--- src/rtl/sonata_clk_rst_gen.sv ---
// System clock and reset generator: even-ratio clock divider, emulated PLL lock
// and an active-low system reset released on a falling edge of the divided clock.
module sonata_clk_rst_gen #(
  parameter int ClkDiv        = 2,
  parameter int LockCycles    = 64,
  parameter int RstHoldCycles = 16
) (
  input  logic clk_i,
  input  logic rst_i,
  output logic clk_buf_o,
  output logic clk_sys_o,
  output logic clk_sys_en_o,
  output logic locked_o,
  output logic rst_sys_n_o
);

  localparam int DivW  = $clog2(ClkDiv);
  localparam int LockW = (LockCycles > 1) ? $clog2(LockCycles) : 1;
  localparam int HoldW = (RstHoldCycles > 1) ? $clog2(RstHoldCycles) : 1;

  localparam logic [DivW-1:0]  DivLast  = DivW'(ClkDiv - 1);
  localparam logic [DivW-1:0]  DivHalf  = DivW'(ClkDiv / 2);
  localparam logic [LockW-1:0] LockLast = LockW'(LockCycles - 1);
  localparam logic [HoldW-1:0] HoldLast = HoldW'(RstHoldCycles - 1);

  logic [DivW-1:0]  div_cnt;
  logic [DivW-1:0]  div_cnt_next;
  logic [LockW-1:0] lock_cnt;
  logic [HoldW-1:0] hold_cnt;
  logic             fall_evt;

  assign clk_buf_o = clk_i;

  always_comb begin
    div_cnt_next = (div_cnt == DivLast) ? '0 : div_cnt + 1'b1;
    fall_evt     = (div_cnt_next == DivHalf);
  end

  // Divider: clk_sys_o mirrors (div_cnt < ClkDiv/2) one register stage ahead
  always_ff @(posedge clk_i) begin
    if (rst_i) begin
      div_cnt      <= DivLast;
      clk_sys_o    <= 1'b0;
      clk_sys_en_o <= 1'b0;
    end else begin
      div_cnt      <= div_cnt_next;
      clk_sys_o    <= (div_cnt_next < DivHalf);
      clk_sys_en_o <= (div_cnt_next == DivLast);
    end
  end

  // Lock emulation: counter parks at its last value once locked
  always_ff @(posedge clk_i) begin
    if (rst_i) begin
      lock_cnt <= '0;
      locked_o <= 1'b0;
    end else if (!locked_o) begin
      if (lock_cnt == LockLast) begin
        locked_o <= 1'b1;
      end else begin
        lock_cnt <= lock_cnt + 1'b1;
      end
    end
  end

  // Reset release: gated on the registered lock, so the locking edge never counts
  always_ff @(posedge clk_i) begin
    if (rst_i) begin
      hold_cnt    <= '0;
      rst_sys_n_o <= 1'b0;
    end else if (locked_o && !rst_sys_n_o && fall_evt) begin
      if (hold_cnt == HoldLast) begin
        rst_sys_n_o <= 1'b1;
      end else begin
        hold_cnt <= hold_cnt + 1'b1;
      end
    end
  end

endmodule

--- config.mk ---
export PLATFORM = ihp-sg13g2
export DESIGN_NAME = sonata_clk_rst_gen
export DESIGN_NICKNAME = d
export VERILOG_FILES = /design/src/rtl/sonata_clk_rst_gen.sv
export SDC_FILE = /design/constraint.sdc
export NUM_CORES = 1
export LEC_CHECK = 0
export BUFFER_PORTS_ARGS = -buffer_cell sg13g2_buf_2
export CAP_MARGIN = 20
export CORE_AREA = 25 25 88 91
export DETAILED_ROUTE_END_ITERATION = 16
export DIE_AREA = 0 0 113 116
export PLACE_DENSITY = 0.47
export SLEW_MARGIN = 5
export SYNTH_ARGS = -nofsm -noshare
export SYNTH_HDL_FRONTEND = slang
export SYNTH_SLANG_ARGS = --single-unit
--- constraint.sdc ---
create_clock -name clk_i -period 1.4 [get_ports clk_i]
set_clock_uncertainty 0.1 [all_clocks]
set_input_delay 0.14 -clock clk_i [delete_from_list [all_inputs] [get_ports clk_i]]
set_output_delay 0.14 -clock clk_i [all_outputs]
set_load 0.05 [all_outputs]
--- ihp-sg13g2_excerpts/config.mk ---
# Excerpt of ihp-sg13g2/config.mk
# A value set with ?= is a default, which the design's own settings replace.
export DONT_USE_CELLS += \
sg13g2_lgcp_1 \
sg13g2_sighold \
sg13g2_slgcp_1 \
sg13g2_dfrbp_2
export IO_PLACER_V ?= Metal2
export IO_PLACER_H ?= Metal3
export CORE_MARGIN ?= 17.5
export PLACE_DENSITY ?= 0.65
export MIN_ROUTING_LAYER    ?= Metal2
export MAX_ROUTING_LAYER    ?= Metal5
--- ihp-sg13g2_excerpts/tech.lef ---
# Excerpt of ihp-sg13g2/lef/sg13g2_tech.lef
LAYER Metal2
  TYPE ROUTING ;
  DIRECTION VERTICAL ;
  PITCH 0.48 ;
  WIDTH 0.20 ;
END Metal2
LAYER Metal3
  TYPE ROUTING ;
  DIRECTION HORIZONTAL ;
  PITCH 0.42 ;
  WIDTH 0.20 ;
END Metal3
LAYER Metal4
  TYPE ROUTING ;
  DIRECTION VERTICAL ;
  PITCH 0.48 ;
  WIDTH 0.20 ;
END Metal4
LAYER Metal5
  TYPE ROUTING ;
  DIRECTION HORIZONTAL ;
  PITCH 0.42 ;
  WIDTH 0.20 ;
END Metal5
# Excerpt of ihp-sg13g2/lef/sg13g2_stdcell.lef
SITE CoreSite
  CLASS CORE ;
  SIZE 0.48 BY 3.78 ;
END CoreSite
--- ihp-sg13g2_excerpts/setRC.tcl ---
# Excerpt of ihp-sg13g2/setRC.tcl
# kohm/um and pF/um, for estimates until the routed wires are extracted.
set_layer_rc -layer Metal2 -resistance 2.53519E-03 -capacitance 1.69121E-04
set_layer_rc -layer Metal3 -resistance 1.54329E-03 -capacitance 1.82832E-04
set_layer_rc -layer Metal4 -resistance 6.31424E-04 -capacitance 1.66454E-04
set_layer_rc -layer Metal5 -resistance 6.84051E-04 -capacitance 8.57431E-05
set_wire_rc -signal -resistance 2.07259E-03 -capacitance 1.73072E-04
set_wire_rc -clock -resistance 2.48603E-03 -capacitance 1.44812E-04
--- ihp-sg13g2_excerpts/cells.lib ---
/* Parts of the Liberty data used for synthesis and timing (excerpt, values as in the source).
   Cells: for some kinds of gate, the type with the most total area after synthesis. Other cells,
   attributes and tables are omitted. */
/* ihp-sg13g2/lib/sg13g2_stdcell_typ_1p20V_25C.lib */
library (sg13g2_stdcell_typ_1p20V_25C) {
  delay_model : table_lookup;
  capacitive_load_unit (1,pf);
  leakage_power_unit : "1pW";
  time_unit : "1ns";
  voltage_unit : "1V";
  nom_temperature : 25;
  nom_voltage : 1.2;
  operating_conditions (sg13g2_stdcell_typ_1p20V_25C) {
    process : 1;
    temperature : 25;
    voltage : 1.2;
  }
  cell (sg13g2_a21oi_1) {
    area : 9.072;
    cell_leakage_power : 114.477;
    pin (Y) {
      direction : "output";
      function : "!((A1*A2)+B1)";
    }
    pin (A1) {
      direction : "input";
      capacitance : 0.00301392;
      rise_capacitance : 0.00298592;
      fall_capacitance : 0.00304192;
    }
    pin (A2) {
      direction : "input";
      capacitance : 0.00304949;
      rise_capacitance : 0.00309582;
      fall_capacitance : 0.00300316;
    }
    pin (B1) {
      direction : "input";
      capacitance : 0.00287829;
      rise_capacitance : 0.0029488;
      fall_capacitance : 0.00280779;
    }
  }
  cell (sg13g2_dfrbpq_1) {
    area : 48.9888;
    cell_leakage_power : 510.516;
    pin (Q) {
      direction : "output";
      function : "IQ";
    }
    pin (CLK) {
      direction : "input";
      capacitance : 0.00276968;
      rise_capacitance : 0.00296935;
      fall_capacitance : 0.00253673;
    }
    pin (D) {
      direction : "input";
      capacitance : 0.00141962;
      rise_capacitance : 0.00140953;
      fall_capacitance : 0.00142972;
    }
    pin (RESET_B) {
      direction : "input";
      capacitance : 0.00508666;
      rise_capacitance : 0.00509659;
      fall_capacitance : 0.00507838;
    }
    ff (IQ,IQN) {
      clear : "RESET_B'";
      clocked_on : "CLK";
      next_state : "D";
    }
  }
  cell (sg13g2_inv_1) {
    area : 5.4432;
    cell_leakage_power : 63.0032;
    pin (Y) {
      direction : "output";
      function : "!(A)";
    }
    pin (A) {
      direction : "input";
      capacitance : 0.00286745;
      rise_capacitance : 0.0029192;
      fall_capacitance : 0.00281571;
    }
  }
  cell (sg13g2_nand2_1) {
    area : 7.2576;
    cell_leakage_power : 81.2456;
    pin (Y) {
      direction : "output";
      function : "!(A*B)";
    }
    pin (A) {
      direction : "input";
      capacitance : 0.00288593;
      rise_capacitance : 0.00292764;
      fall_capacitance : 0.00284422;
    }
    pin (B) {
      direction : "input";
      capacitance : 0.00297812;
      rise_capacitance : 0.00309603;
      fall_capacitance : 0.0028602;
    }
  }
  cell (sg13g2_nor3_1) {
    area : 9.072;
    cell_leakage_power : 95.0841;
    pin (Y) {
      direction : "output";
      function : "!(A+B+C)";
    }
    pin (A) {
      direction : "input";
      capacitance : 0.00301098;
      rise_capacitance : 0.00297013;
      fall_capacitance : 0.00305182;
    }
    pin (B) {
      direction : "input";
      capacitance : 0.00302226;
      rise_capacitance : 0.00301265;
      fall_capacitance : 0.00303188;
    }
    pin (C) {
      direction : "input";
      capacitance : 0.00289876;
      rise_capacitance : 0.00297618;
      fall_capacitance : 0.00282134;
    }
  }
}
* Cells and area after synthesis, for the excerpt's cell types *
cells by type
  cell type                      number  area of all instances (sq um)
  dfrbpq_1                       15      734.8
  a21oi_1                        6       54.4
  nor3_1                         5       45.4
  inv_1                          8       43.5
  nand2_1                        6       43.5
  types not in the excerpt (20)  30      324.8
  total                          70      1246.5

==> flow_metrics.tcl <==
set metrics [dict create \
    grt_max_degree 8 \
    worstPathCellList "buf_2, buf_2, buf_2" \
    first_pass_iters 4 \
    routed_wl_um 1690 \
    cp-end-kind "primary output" \
    gp_congestion 0.476 \
    drv_fanout 0 \
    critPathSlowestCell "buf_2" \
    pin_count 7 \
    cpMostUsedCell "buf_2" \
    yosys_warnings 1 \
    first_iter_violations 35 \
    mappedNetlistArea_um2 1250 \
    synthesis.instances 70 \
    fin_tns_setup_ps 0 \
    finalPower_uw 863 \
    path_max_fanout 5 \
    drt.antenna.violating_nets 0 \
    synthFlopType "dfrbpq_1" \
    p_leak_uw 0.163 \
    start_kind "clock port" \
    ir_worst_vdd_uv 1230 \
    tightest_slew_ps 216 \
    wl_metal3_um 781 \
    fp-row-count 17 \
    cts_buffers 5 \
    num_tap_cells 0 \
    cts_tree "done" \
    ys_types 25 \
    cts_root_buf "buf_2" \
    hold_class "primary input to flop" \
    drive_gt1_share_pct 13.8 \
    rsz0062_at_grt "no" \
    worstSetupPathType "clock port to primary output" \
    ctsHoldBuffers 0 \
    grt_pass1_vias 488 \
    holdWs_ps 29.2 \
    arrival_ps 1020 \
    clockBufferDepth 2 \
    hpwl_um 1300 \
    status "complete, no violations" \
    grtUsageTotal_pct 2.04 \
    n_antenna_cell 0 \
    drcViolationCount 0 \
    reg2regPathDepth 3 \
    cts-resized-gates 0 \
    die_height_um 116 \
    setup_viol 0 \
    slowest_delay_ps 140 \
    die_area_um2 13100 \
    grt_pass1_wl_um 2730 \
    ys_ff_latch 15 \
    clk_pin_slew_ps 40 \
    cp_data_required_time_ps 1160 \
    wl_per_cell_um 18.0 \
    coreArea_um2 4010 \
    initial_core_util_pct 31.1 \
    ys_seq_area_share_pct 59.0 \
    via_count 500 \
    port-buffer-count 6 \
    post-cts-setup-buffer-count 0 \
    grt-ovfl-total 0 \
    syn_avg_cell_area_um2 17.8 \
    antenna_found_initial 0 \
    worst_hold_path.num_cells 2 \
    wl_metal4_um 0 \
    slew_viol_final 0 \
    nets 97 \
    die_x_um 113 \
    wl_metal2_um 909 \
    insertion_delay_ps 180 \
    hold_violations 0 \
    area_delta_synth_final_pct 15.4 \
    final_core_util_pct 35.9 \
    power.density_nw_per_um2 600 \
    fillers 265 \
    drt-vias-per-instance 5.32 \
    htreeDepth 2 \
    slew_headroom_pct 91.4 \
    max_cap_violations 0 \
]
==> final timing paths <==
path,from,to,slack [ps]
setup / recovery,clk_i,clk_buf_o,140
hold / removal,rst_i,clk_sys_en_o,30
setup reg to reg,locked_o,hold_cnt[2],420
hold reg to reg,div_cnt,clk_sys_en_o,200
==> area by class of cell <==
cell class,instances,area [um2],share of cell area (%)
clock buffer,7,61.7,4.29
inverter,8,43.5,3.03
multi-input combinational,43,437,30.4
tie,15,109,7.57
timing repair buffer,6,52.6,3.66
sequential,15,735,51.1
==> metrics by stage <==
| step | setup slack (ps) | cells | cell area, um2 |
|---|---|---|---|
| 3_5_place_dp | 343 | 88 | 1390 |
| 5_1_grt | 110 | 94 | 1440 |
| 4_1_cts | 133 | 94 | 1440 |
| 3_3_place_gp | 343 | 88 | 1390 |
| 2_1_floorplan | 301 | 84 | 1350 |
| 6_report | 144 | 94 | 1440 |
==> logic make-up after synthesis <==
| logic type | share of synthesized area [%] |
|---|---|
| AO/OA/AOI/OAI | 9.46 |
| multiplexers | 1.46 |
| other | 0.582 |
| buffers and inverters | 5.39 |
| flip-flops | 59.0 |
| AND/OR/NAND/NOR | 24.2 |
==> cells in the mapped netlist, types with 2 or more instances <==
master / n / area share [%]
or4_1: 2 / 2.3
inv_1: 8 / 3.5
nor2_1: 5 / 2.9
dfrbpq_1: 15 / 59
a21oi_1: 6 / 4.4
nor3_1: 5 / 3.6
and4_1: 2 / 2.3
buf_1: 2 / 1.2
o21ai_1: 4 / 2.9
nand2_1: 6 / 3.5
==> cells in the final DEF, fill, tap and decap left out, drive strengths merged <==
master,n
buf,13
and2,1
nand3b,1
dfrbpq,15
a221oi,1
inv,8
o21ai,4
a21o,1
a21oi,6
nor4,2
or4,2
nor3,5
nand2,6
mux2,1
tiehi,15
and4,2
nand3,1
nand4,1
nand2b,1
nor2b,2
nor2,5
and3,1
==> per-layer routing <==
| metal | track usage (%) | part of all wire, % | vias up |
|---|---|---|---|
| Metal4 | 0 | 0 | 0 |
| Metal3 | 3.44 | 46 | 0 |
| Metal2 | 4.85 | 54 | 218 |
| Metal5 | 0 | 0 | - |
| Metal1 | - | - | 282 |
==> power by group <==
part | internal, uW | switching (uW)
Combinational | 7.18 | 20.0
Sequential | 588 | 5.09
Clock | 93.3 | 149
Total | 689 | 174
==> critical path, delay by kind of cell <==
family                 cells  cell delay, ps
buffers and inverters      3             320
==> sequential cells by signal, summed over array words and instances, names as in the netlist <==
signal and cells:
hold_cnt 4, clk_sys_o 1, locked_o 1, lock_cnt 6, rst_sys_n_o 1, div_cnt 1
clk_sys_en_o 1
Power figures use the tool's default switching activity.
